==> config.mk <==
export PLATFORM = asap7
export DESIGN_NAME = snitch_vfpr_wr_arb
export DESIGN_NICKNAME = d
export VERILOG_FILES = /design/src/rtl/snitch_pkg.sv /design/src/rtl/rr_arb_tree.sv /design/src/rtl/snitch_vfpr_wr_arb.sv
export SDC_FILE = /design/constraint.sdc
export NUM_CORES = 1
export LEC_CHECK = 0
export BUFFER_PORTS_ARGS = -buffer_cell BUFx2_ASAP7_75t_R
export CELL_PAD_IN_SITES_DETAIL_PLACEMENT = 1
export CELL_PAD_IN_SITES_GLOBAL_PLACEMENT = 1
export CORE_MARGIN = 2
export CORE_UTILIZATION = 34
export CORNER = BC
export CTS_CLUSTER_SIZE = 10
export DETAILED_ROUTE_END_ITERATION = 7
export PLACE_DENSITY = 0.92
export REMOVE_ABC_BUFFERS = 1
export SLEW_MARGIN = 0
export SYNTH_ARGS = -nofsm -noshare
export SYNTH_HDL_FRONTEND = slang
export SYNTH_SLANG_ARGS = --single-unit
==> constraint.sdc <==
# times in ps, capacitances in fF
create_clock -name clk_i -period 400 [get_ports clk_i]
set_input_delay 40 -clock clk_i [delete_from_list [all_inputs] [get_ports clk_i]]
set_output_delay 40 -clock clk_i [all_outputs]
set_load 1 [all_outputs]
==> src/rtl/snitch_pkg.sv <==
// Shared Snitch VFPR write-path types and constants.
// The write-request record and the default in-flight limit are used by snitch_vfpr_wr_arb.
package snitch_pkg;

  localparam int unsigned VfprAddrWidth      = 32;
  localparam int unsigned VfprDataWidth      = 64;
  localparam int unsigned VfprMaxOutstanding = 4;

  typedef struct packed {
    logic [VfprAddrWidth-1:0] addr;
    logic [VfprDataWidth-1:0] data;
  } vfpr_wr_req_t;

  // Modulo-n increment for circular pointers whose depth need not be a power of two
  function automatic logic [31:0] wrap_inc(input logic [31:0] v, input logic [31:0] n);
    logic [31:0] nxt;
    nxt = v + 32'd1;
    if (nxt >= n) begin
      return 32'd0;
    end else begin
      return nxt;
    end
  endfunction

endpackage

==> src/rtl/rr_arb_tree.sv <==
// Round-robin arbiter: picks the first valid request at or after the priority pointer.
// The pointer moves past the winner only when the winner is actually taken (ready_i).
module rr_arb_tree
  import snitch_pkg::*;
#(
  parameter  int unsigned NumIn = 2,
  localparam int unsigned IdxW  = (NumIn > 1) ? $clog2(NumIn) : 1
) (
  input  logic             clk_i,
  input  logic             rst_ni,
  input  logic [NumIn-1:0] req_i,
  input  logic             ready_i,
  output logic [NumIn-1:0] gnt_o,
  output logic             valid_o,
  output logic [IdxW-1:0]  idx_o
);

  logic [IdxW-1:0] rr_q, rr_d;

  // Rotating priority search plus one-hot grant and pointer update
  always_comb begin
    logic [31:0] c;
    valid_o = 1'b0;
    idx_o   = '0;
    gnt_o   = '0;
    rr_d    = rr_q;
    for (int unsigned k = 0; k < NumIn; k++) begin
      c = (32'(rr_q) + k) % NumIn;
      if (!valid_o && req_i[IdxW'(c)]) begin
        valid_o = 1'b1;
        idx_o   = IdxW'(c);
      end else begin
        valid_o = valid_o;
      end
    end
    for (int unsigned k = 0; k < NumIn; k++) begin
      gnt_o[k] = valid_o & ready_i & (idx_o == IdxW'(k));
    end
    if (valid_o && ready_i) begin
      rr_d = IdxW'(wrap_inc(32'(idx_o), NumIn));
    end else begin
      rr_d = rr_q;
    end
  end

  // Priority pointer register
  always_ff @(posedge clk_i) begin
    if (!rst_ni) begin
      rr_q <= '0;
    end else begin
      rr_q <= rr_d;
    end
  end

endmodule

==> src/rtl/snitch_vfpr_wr_arb.sv <==
// VFPR write arbiter: round-robin over requesters, one output stage, in-flight write
// counting and optional read-operand hazard check (SNITCH_VFPR_WR_ARB_HAZARD_EN).
module snitch_vfpr_wr_arb
  import snitch_pkg::*;
#(
  parameter  int unsigned NumReq         = 2,
  parameter  int unsigned AddrWidth      = VfprAddrWidth,
  parameter  int unsigned DataWidth      = VfprDataWidth,
  parameter  int unsigned MaxOutstanding = VfprMaxOutstanding,
  localparam int unsigned CntW           = $clog2(MaxOutstanding + 1)
) (
  input  logic                            clk_i,
  input  logic                            rst_ni,
  input  logic [NumReq-1:0]               req_valid_i,
  output logic [NumReq-1:0]               req_ready_o,
  input  logic [NumReq-1:0][AddrWidth-1:0] req_addr_i,
  input  logic [NumReq-1:0][DataWidth-1:0] req_data_i,
  output logic                            wr_q_valid_o,
  input  logic                            wr_q_ready_i,
  output logic [AddrWidth-1:0]            wr_q_addr_o,
  output logic [DataWidth-1:0]            wr_q_data_o,
  input  logic                            wr_p_valid_i,
  input  logic [2:0][AddrWidth-1:0]       chk_addr_i,
  output logic [2:0]                      chk_hit_o,
  output logic [CntW-1:0]                 outstanding_o,
  output logic                            err_o
);

  localparam int unsigned IdxW = (NumReq > 1) ? $clog2(NumReq) : 1;

  logic            arb_valid, arb_ready, accept, pop, stray_ack;
  logic [IdxW-1:0] arb_idx;
  logic            stage_valid_q, stage_valid_d;
  vfpr_wr_req_t    stage_q, stage_d;
  logic [CntW-1:0] cnt_q, cnt_d;
  logic            err_q, err_d;

  // An ack in the same cycle frees a slot, so the limit can be hit without a bubble
  assign arb_ready = rst_ni
                   & ((cnt_q < CntW'(MaxOutstanding)) | wr_p_valid_i)
                   & (~stage_valid_q | wr_q_ready_i);
  assign accept    = arb_valid & arb_ready;
  assign pop       = wr_p_valid_i & (cnt_q != '0);
  assign stray_ack = wr_p_valid_i & (cnt_q == '0);

  rr_arb_tree #(.NumIn(NumReq)) i_rr_arb (
    .clk_i   (clk_i),
    .rst_ni  (rst_ni),
    .req_i   (req_valid_i),
    .ready_i (arb_ready),
    .gnt_o   (req_ready_o),
    .valid_o (arb_valid),
    .idx_o   (arb_idx)
  );

  // Output stage, in-flight counter and sticky error next-state
  always_comb begin
    stage_valid_d = stage_valid_q;
    stage_d       = stage_q;
    cnt_d         = cnt_q;
    err_d         = err_q | stray_ack;
    if (accept) begin
      stage_valid_d = 1'b1;
      stage_d.addr  = VfprAddrWidth'(req_addr_i[arb_idx]);
      stage_d.data  = VfprDataWidth'(req_data_i[arb_idx]);
    end else if (wr_q_ready_i) begin
      stage_valid_d = 1'b0;
    end else begin
      stage_valid_d = stage_valid_q;
    end
    case ({accept, pop})
      2'b10:   cnt_d = cnt_q + CntW'(1);
      2'b01:   cnt_d = cnt_q - CntW'(1);
      default: cnt_d = cnt_q;
    endcase
  end

  // State registers
  always_ff @(posedge clk_i) begin
    if (!rst_ni) begin
      stage_valid_q <= 1'b0;
      stage_q       <= '0;
      cnt_q         <= '0;
      err_q         <= 1'b0;
    end else begin
      stage_valid_q <= stage_valid_d;
      stage_q       <= stage_d;
      cnt_q         <= cnt_d;
      err_q         <= err_d;
    end
  end

  assign wr_q_valid_o  = stage_valid_q;
  assign wr_q_addr_o   = AddrWidth'(stage_q.addr);
  assign wr_q_data_o   = DataWidth'(stage_q.data);
  assign outstanding_o = cnt_q;
  assign err_o         = err_q;

`ifdef SNITCH_VFPR_WR_ARB_HAZARD_EN
  localparam int unsigned PtrW = (MaxOutstanding > 1) ? $clog2(MaxOutstanding) : 1;

  logic [AddrWidth-1:0]      fifo_addr_q [MaxOutstanding];
  logic [MaxOutstanding-1:0] fifo_vld_q, fifo_vld_d;
  logic [PtrW-1:0]           wr_ptr_q, wr_ptr_d, rd_ptr_q, rd_ptr_d;

  // Pop before push so a full FIFO can retire and refill the same slot in one cycle
  always_comb begin
    fifo_vld_d = fifo_vld_q;
    wr_ptr_d   = wr_ptr_q;
    rd_ptr_d   = rd_ptr_q;
    if (pop) begin
      fifo_vld_d[rd_ptr_q] = 1'b0;
      rd_ptr_d             = PtrW'(wrap_inc(32'(rd_ptr_q), MaxOutstanding));
    end else begin
      rd_ptr_d = rd_ptr_q;
    end
    if (accept) begin
      fifo_vld_d[wr_ptr_q] = 1'b1;
      wr_ptr_d             = PtrW'(wrap_inc(32'(wr_ptr_q), MaxOutstanding));
    end else begin
      wr_ptr_d = wr_ptr_q;
    end
  end

  // Tracking FIFO registers; addresses are qualified by the valid bits
  always_ff @(posedge clk_i) begin
    if (!rst_ni) begin
      fifo_vld_q <= '0;
      wr_ptr_q   <= '0;
      rd_ptr_q   <= '0;
    end else begin
      fifo_vld_q <= fifo_vld_d;
      wr_ptr_q   <= wr_ptr_d;
      rd_ptr_q   <= rd_ptr_d;
      if (accept) begin
        fifo_addr_q[wr_ptr_q] <= req_addr_i[arb_idx];
      end else begin
        fifo_addr_q[wr_ptr_q] <= fifo_addr_q[wr_ptr_q];
      end
    end
  end

  // Operand hazard compare against every live entry, including the one retiring now
  always_comb begin
    chk_hit_o = 3'b000;
    for (int unsigned k = 0; k < 3; k++) begin
      for (int unsigned e = 0; e < MaxOutstanding; e++) begin
        if (fifo_vld_q[e] && (fifo_addr_q[e] == chk_addr_i[k])) begin
          chk_hit_o[k] = 1'b1;
        end else begin
          chk_hit_o[k] = chk_hit_o[k];
        end
      end
    end
  end
`else
  logic unused_chk_addr;
  assign unused_chk_addr = ^chk_addr_i;
  assign chk_hit_o       = 3'b000;
`endif

endmodule

==> asap7_excerpts/config.mk <==
# From asap7/config.mk (excerpt)
# The design's config.mk overrides what is set with ?=.
export DONT_USE_CELLS          = *x1p*_ASAP7* *xp*_ASAP7*
export DONT_USE_CELLS          += SDF* ICG*
export IO_PLACER_H             ?= M4
export IO_PLACER_V             ?= M5
export PLACE_DENSITY ?= 0.60
export MIN_ROUTING_LAYER       ?= M2
export MIN_CLK_ROUTING_LAYER   ?= M4
export MAX_ROUTING_LAYER       ?= M7
==> asap7_excerpts/tech.lef <==
# From asap7/lef/asap7_tech_1x_201209.lef (excerpt)
LAYER M2
  TYPE ROUTING ;
  DIRECTION HORIZONTAL ;
  WIDTH 0.018 ;
  PITCH 0.045 0.036 ;
END M2
LAYER M3
  TYPE ROUTING ;
  DIRECTION VERTICAL ;
  PITCH 0.036 ;
  WIDTH 0.018 ;
END M3
LAYER M4
  TYPE ROUTING ;
  DIRECTION HORIZONTAL ;
  PITCH 0.048 ;
  WIDTH 0.024 ;
END M4
LAYER M5
  TYPE ROUTING ;
  DIRECTION VERTICAL ;
  PITCH 0.048 ;
  WIDTH 0.024 ;
END M5
LAYER M6
  TYPE ROUTING ;
  DIRECTION HORIZONTAL ;
  PITCH 0.064 ;
  WIDTH 0.032 ;
END M6
LAYER M7
  TYPE ROUTING ;
  DIRECTION VERTICAL ;
  PITCH 0.064 ;
  WIDTH 0.032 ;
  TYPE ROUTING ;
  DIRECTION VERTICAL ;
END M7
# From asap7/lef/asap7sc7p5t_28_R_1x_220121a.lef (excerpt)
SITE asap7sc7p5t
  CLASS CORE ;
  SIZE 0.054 BY 0.270 ;
END asap7sc7p5t
==> asap7_excerpts/setRC.tcl <==
# From asap7/setRC.tcl (excerpt)
# Resistance in kohm and capacitance in fF, per um of wire. Final timing uses extracted values instead.
set_layer_rc -layer M2 -resistance 4.62311E-02 -capacitance 1.84542E-01
set_layer_rc -layer M3 -resistance 3.63251E-02 -capacitance 1.53955E-01
set_layer_rc -layer M4 -resistance 2.03083E-02 -capacitance 1.89434E-01
set_layer_rc -layer M5 -resistance 1.93005E-02 -capacitance 1.71593E-01
set_layer_rc -layer M6 -resistance 1.18619E-02 -capacitance 1.76146E-01
set_layer_rc -layer M7 -resistance 1.25311E-02 -capacitance 1.47030E-01
set_wire_rc -signal -resistance 3.23151E-02 -capacitance 1.73323E-01
set_wire_rc -clock -resistance 5.13971E-02 -capacitance 1.44549E-01
==> asap7_excerpts/cells.lib <==
/* An excerpt, not the whole library; the values are those that the flow read. It holds, for a
   selection of cell families, the type with the most total area after synthesis. It also covers
   part of the worst setup path after layout. Some of that path's arcs have their delay table, in
   full. Where several tables fit an arc's edges, the slowest sets its delay; tables that set no
   delay on this path are left out. All files have the units and conditions of the first. Other
   cells, attributes and tables are omitted. */
/* asap7/lib/NLDM/asap7sc7p5t_AO_RVT_FF_nldm_211120.lib.gz */
library (asap7sc7p5t_AO_RVT_FF_nldm_211120) {
  delay_model : table_lookup;
  capacitive_load_unit (1,ff);
  leakage_power_unit : "1pW";
  time_unit : "1ps";
  voltage_unit : "1V";
  nom_temperature : 0;
  nom_voltage : 0.77;
  operating_conditions (PVT_0P77V_0C) {
    process : 1;
    temperature : 0;
    voltage : 0.77;
  }
  cell (AO21x1_ASAP7_75t_R) {
    area : 0.08748;
    leakage_power () {
      value : 82.0151;
    }
    pin (Y) {
      direction : output;
      function : "(A1 * A2) + (B)";
    }
    pin (A1) {
      direction : input;
      capacitance : 0.620008;
    }
    pin (A2) {
      direction : input;
      capacitance : 0.634173;
    }
    pin (B) {
      direction : input;
      capacitance : 0.634463;
    }
  }
}
/* asap7/lib/NLDM/asap7sc7p5t_INVBUF_RVT_FF_nldm_220122.lib.gz */
library (asap7sc7p5t_INVBUF_RVT_FF_nldm_211120) {
  lu_table_template (delay_template_7x7_x1) {
    variable_1 : input_net_transition;
    variable_2 : total_output_net_capacitance;
  }
  cell (BUFx3_ASAP7_75t_R) {
    area : 0.08748;
    pin (Y) {
      direction : output;
      function : "A";
      timing () {
        related_pin : "A";
        timing_sense : positive_unate;
        timing_type : combinational;
        cell_rise (delay_template_7x7_x1) {
          index_1 ("5, 10, 20, 40, 80, 160, 320");
          index_2 ("1.44, 2.88, 5.76, 11.52, 23.04, 46.08, 92.16");
          values ( \
            "11.5991, 13.2707, 16.1685, 21.4832, 31.7658, 52.1587, 92.8633", \
            "13.1278, 14.7776, 17.6644, 22.9715, 33.2555, 53.6453, 94.3518", \
            "15.8255, 17.495, 20.3944, 25.6585, 35.9459, 56.3511, 97.0527", \
            "19.397, 21.1285, 24.0605, 29.4169, 39.6587, 60.0748, 100.767", \
            "24.01, 25.8579, 28.8689, 34.2457, 44.549, 64.9698, 105.804", \
            "29.7434, 31.8028, 35.0564, 40.4207, 50.6544, 71.1613, 111.883", \
            "36.184, 38.5544, 42.1955, 48.0169, 58.3653, 78.6883, 119.356" \
          );
        }
      }
    }
    pin (A) {
      direction : input;
      capacitance : 0.693513;
    }
  }
  cell (INVx1_ASAP7_75t_R) {
    area : 0.04374;
    leakage_power () {
      value : 32.6162;
    }
    pin (Y) {
      direction : output;
      function : "!A";
    }
    pin (A) {
      direction : input;
      capacitance : 0.683716;
    }
  }
}
/* asap7/lib/NLDM/asap7sc7p5t_OA_RVT_FF_nldm_211120.lib.gz */
library (asap7sc7p5t_OA_RVT_FF_nldm_211120) {
  lu_table_template (delay_template_7x7_x1) {
    variable_1 : input_net_transition;
    variable_2 : total_output_net_capacitance;
  }
  cell (OA21x2_ASAP7_75t_R) {
    area : 0.10206;
    leakage_power () {
      value : 118.393;
    }
    pin (Y) {
      direction : output;
      function : "(A1 * B) + (A2 * B)";
    }
    pin (A1) {
      direction : input;
      capacitance : 0.618357;
    }
    pin (A2) {
      direction : input;
      capacitance : 0.64849;
    }
    pin (B) {
      direction : input;
      capacitance : 0.636321;
    }
  }
  cell (OA222x2_ASAP7_75t_R) {
    area : 0.17496;
    pin (Y) {
      direction : output;
      function : "(A1 * B1 * C1) + (A1 * B1 * C2) + (A1 * B2 * C1) + (A1 * B2 * C2) + (A2 * B1 * C1) + (A2 * B1 * C2) + (A2 * B2 * C1) + (A2 * B2 * C2)";
      timing () {
        related_pin : "C2";
        timing_sense : positive_unate;
        timing_type : combinational;
        when : "(A1 * A2 * !B1 * B2 * !C1)";
        cell_fall (delay_template_7x7_x1) {
          index_1 ("5, 10, 20, 40, 80, 160, 320");
          index_2 ("1.44, 2.88, 5.76, 11.52, 23.04, 46.08, 92.16");
          values ( \
            "22.8446, 25.6609, 30.19, 37.8493, 51.7593, 78.6971, 132.249", \
            "24.0038, 26.8183, 31.3458, 38.9904, 52.9182, 79.8569, 133.407", \
            "26.4104, 29.2584, 33.7409, 41.4507, 55.3156, 82.251, 135.817", \
            "30.7475, 33.6147, 38.1461, 45.8421, 59.7783, 86.7226, 140.268", \
            "37.3469, 40.3545, 45.0556, 52.9264, 66.9541, 93.9467, 147.468", \
            "47.3487, 50.565, 55.5616, 63.6255, 77.8479, 104.869, 158.617", \
            "62.1178, 65.7055, 71.1154, 79.6506, 94.1772, 121.312, 174.928" \
          );
        }
      }
    }
    pin (A1) {
      direction : input;
      capacitance : 0.652848;
    }
    pin (A2) {
      direction : input;
      capacitance : 0.609361;
    }
    pin (B1) {
      direction : input;
      capacitance : 0.608128;
    }
    pin (B2) {
      direction : input;
      capacitance : 0.56258;
    }
    pin (C1) {
      direction : input;
      capacitance : 0.611638;
    }
    pin (C2) {
      direction : input;
      capacitance : 0.578249;
    }
  }
}
/* asap7/lib/NLDM/asap7sc7p5t_SIMPLE_RVT_FF_nldm_211120.lib.gz */
library (asap7sc7p5t_SIMPLE_RVT_FF_nldm_250407) {
  cell (AND2x2_ASAP7_75t_R) {
    area : 0.08748;
    cell_leakage_power : 91.3895;
    leakage_power () {
      value : 91.3895;
    }
    pin (Y) {
      direction : output;
      function : "(A * B)";
    }
    pin (A) {
      direction : input;
      capacitance : 0.565527;
    }
    pin (B) {
      direction : input;
      capacitance : 0.577011;
    }
  }
}
/* asap7/lib/NLDM/asap7sc7p5t_SEQ_RVT_FF_nldm_220123.lib */
library (asap7sc7p5t_SEQ_RVT_FF_nldm_220123) {
  cell (DFFHQNx1_ASAP7_75t_R) {
    area : 0.2916;
    leakage_power () {
      value : 150.698;
    }
    pin (QN) {
      direction : output;
      function : "IQN";
    }
    pin (CLK) {
      direction : input;
      capacitance : 0.52201;
    }
    pin (D) {
      direction : input;
      capacitance : 0.62135;
    }
    ff (IQN,IQNN) {
      clocked_on : "CLK";
      next_state : "!D";
    }
  }
}
# ---- The excerpt's cells in the synthesized netlist
# cell n total_area_um2
set synth_cell_usage {}
lappend synth_cell_usage {DFFHQNx1 102 29.743}
lappend synth_cell_usage {OA21x2 194 19.800}
lappend synth_cell_usage {AND2x2 97 8.486}
lappend synth_cell_usage {AO21x1 97 8.486}
lappend synth_cell_usage {INVx1 104 4.549}
lappend synth_cell_usage {BUFx3 15 1.312}
lappend synth_cell_usage {OA222x2 1 0.175}
lappend synth_cell_usage {{other types (18)} 71 6.474}
lappend synth_cell_usage {total 681 79.024}

# ---- Worst setup path after layout, arc by arc
# With extracted wires. A load is pins plus wire; the timer also models wire resistance, so a delay can differ from the table's value at that load.
dict set report layout_path_start {
  path_kind {register to output}
  launch_clk_at_ps 50.5
}
# cell pins edge_in_out input_wire_delay_ps in_slew_ps fanout load_fF cell_delay_ps
set layout_path_arcs {}
lappend layout_path_arcs {DFFHQNx1 CLK->QN rise->fall 0.0 24.3 8 6.48 56.8}
lappend layout_path_arcs {OA222x2 C2->Y fall->fall 1.4 43.7 2 3.67 35.3}
lappend layout_path_arcs {NAND2x2 B->Y fall->rise 0.3 16.4 15 14.22 26.0}
lappend layout_path_arcs {BUFx3 A->Y rise->rise 1.7 51.1 42 35.27 40.6}
lappend layout_path_arcs {NOR2x2 B->Y rise->fall 2.8 83.8 2 1.86 15.8}
lappend layout_path_arcs {BUFx2 A->Y fall->fall 0.1 21.0 1 1.50 18.4}
dict set report layout_capture {
  arrival_ps 250.0
  t_required_ps 360.0
  slack_ps 110.0
}

==> flow_metrics.tcl <==
set metrics [dict create \
    netlist.area_leader.share_pct 37.64 \
    cts_buffers 9 \
    grt_usage_pct 8.269 \
    cts_root_buf "BUFx4" \
    slowest_stage "DFFHQNx1" \
    coreArea_um2 225.3 \
    setup_viol 0 \
    synth_most_common_cell "OA21x2" \
    drt-total-wl_mm 2.610 \
    power.density_mw_per_mm2 9889 \
    ys_ff_latch 102 \
    portBuffers 300 \
    antenna_cells 0 \
    viasPerCell 6.546 \
    grt_max_degree 102 \
    initial_core_util_pct 35.07 \
    clock_latency_ps 51 \
    crit_chain "OA222x2 > NAND2x2 > BUFx3 > NOR2x2 > BUFx2" \
    areaGrowthSynthToFinish_pct 29.37 \
    hold_viol_final 0 \
    worst-path-buf-inv 2 \
    avgSynthCellArea_um2 0.1160 \
    route.m4.wl_um 487 \
    gp_congestion 0.5426 \
    seq_area_frac_synth_pct 37.64 \
    finalSetupTns_ps 0 \
    maxCapViolCount 0 \
    post-route-period-util_pct 72.51 \
    dr.pass1.iters 4 \
    max_slew_margin_pct 53.45 \
    syn-cell-area_um2 79.02 \
    num_io_pins 400 \
    layout.nets 1237 \
    die-width_um 19.25 \
    wl_per_cell_um 2.467 \
    grt_pass1_vias 6904 \
    die_area_um2 370.4 \
    hpwl_mm 2.029 \
    total_power_mw 1.011 \
    skew_ps 4.128 \
    critPathCaptureType "output port" \
    ant_nets 0 \
    synth_commonest_cells "OA21x2, INVx1, DFFHQNx1" \
    drc 0 \
    critical_path_arrival_ps 250 \
    hold_path.class "primary input to flop" \
    cts.repair.resized 0 \
    layout-drive-gt1-share_pct 65.72 \
    slew_viol_final 0 \
    via_count 6926 \
    synth_area_leaders "DFFHQNx1, OA21x2, AND2x2" \
    synthArstFlopShare_pct 0 \
    fp-row-count 55 \
    clock_sinks 102 \
    m3_length_mm 1.005 \
    ys.flop_type "DFFHQNx1" \
    clockBufferDepth 2 \
    path_delay_family "buffers and inverters" \
    htree_levels 3 \
    crit_required_ps 360 \
    die_h_um 19.25 \
    multiInputGateArea_um2 40.02 \
    cts.clk_slew.worst_paths_ps 24 \
    period_needed_ps 290.0 \
    grt_first_pass_wirelength_mm 3.828 \
    seq_area_um2 29.74 \
    cts_tree "built" \
    fillers 1631 \
    leakage_nw 60.71 \
    worst_pin_slew_ps 149.0 \
    cts_setup_buffers 0 \
    m2_length_um 821 \
    yosysTopAreaCell "DFFHQNx1" \
    grt.overflow.total 0 \
    ir_worst_vdd_v 0.002507 \
    worstSetupStartpointType "flop" \
    whs_ps 7.187 \
    worst-setup-path-type "flop to output port" \
    fmax_ghz 3.448 \
    critPathMaxStageDelay_ps 57 \
    synthCells 681 \
    rsz0062_at_grt "no" \
    cp_max_fo 42 \
    yosys_warnings 1 \
    synth.distinct_cells 25 \
    hold_buffers 0 \
    status "finished clean" \
    drt_iter0_markers 118 \
]
cells by family (layout without fill, tap and decap cells):
| group | after synthesis | count (layout) | synth area share [%] |
|---|---|---|---|
| other cells | 1 | 3 | 0.05535 |
| compound gates | 301 | 301 | 37.73 |
| flops | 102 | 102 | 37.64 |
| buf+inv | 163 | 428 | 11.68 |
| simple gates | 114 | 114 | 12.90 |
per-layer routing:
metal,global-route usage [%],part of all wire [%],vias to the layer above
M5,5.383,11,8
M1,-,-,2732
M7,0,0,-
M2,14.73,31,3507
M3,14.05,39,497
M6,0,0,6
M4,7.313,19,176
worst register-to-register path: stages, from the launching register on:
cell	delay, ps
DFFHQNx1	57
OA222x2	37
NAND2x2	26
BUFx3	42
AO21x1	47
OA21x2	15
cells in the final DEF, fill, tap and decap left out:
cell	synthesis	routed
NAND2x1	1	1
BUFx2	41	300
OA222x2	1	1
OR3x1	4	4
AOI211x1	1	1
AO21x1	97	96
AND5x1	1	1
INVx6	0	3
DFFHQNx1	102	102
AO21x2	0	1
AOI21x1	2	2
NOR2x1	4	4
OA21x2	194	194
INVx1	104	104
BUFx12	0	1
AOI221x1	1	1
OA22x2	1	1
OA31x2	1	1
OAI22x1	1	1
NAND2x2	1	1
BUFx6f	1	3
OA211x2	2	2
BUFx4f	2	2
AND2x2	97	97
NOR2x2	1	1
BUFx4	0	9
BUFx3	15	5
INVx5	0	1
AND4x1	5	5
TIELOx1	1	3
path summary, 6_finish.rpt:
| kind | start | end | slack (ps) | cells after the start |
|---|---|---|---|---|
| setup reg to reg | outstanding_o[2]$_SDFFE_PN0P_ | wr_q_data_o[54]$_SDFFE_PN0P_ | 167 | 5 |
| hold / removal | wr_q_ready_i | wr_q_valid_o$_SDFFE_PN0P_ | 7 | 3 |
| setup / recovery | outstanding_o[2]$_SDFFE_PN0P_ | req_ready_o[1] | 110 | 5 |
| hold reg to reg | i_rr_arb.rr_q$_SDFFE_PN0P_ | i_rr_arb.rr_q$_SDFFE_PN0P_ | 47 | 1 |
report_power, final:
group | switching [mW] | internal (mW) | total, mW
logic | 0.137 | 0.190 | 0.327
clock network | 0.146 | 0.0926 | 0.239
registers | 0.0142 | 0.431 | 0.445
total | 0.297 | 0.714 | 1.01
sequential cells by signal, indices dropped and copies added, names as in the netlist:
register	count
err_o	1
i_rr_arb.rr_q	1
outstanding_o	3
wr_q_addr_o	32
wr_q_data_o	64
wr_q_valid_o	1
final cells by class:
| type | count | share of cell area (%) |
|---|---|---|
| tap | 110 | 3.137 |
| inverter | 104 | 4.450 |
| clock inverter | 4 | 0.4421 |
| tie | 3 | 0.1284 |
| clock buffer | 12 | 1.355 |
| multi-input combinational | 415 | 39.15 |
| timing repair buffer | 308 | 22.25 |
| sequential | 102 | 29.09 |
through the flow:
step                      setup slack [ps]  std cells  instance area (um^2)  utilization, %
after floorplan                      34.36        624                 74.43               -
after global placement               161.9       1042                 100.4           44.56
after detailed placement             161.1       1042                 100.4           44.56
after CTS                            103.1       1058                 102.2           45.37
after global routing                 96.41       1058                 102.2           45.37
final                                110.0       1058                 102.2           45.37
No activity file was read; power rests on OpenSTA's default activity.
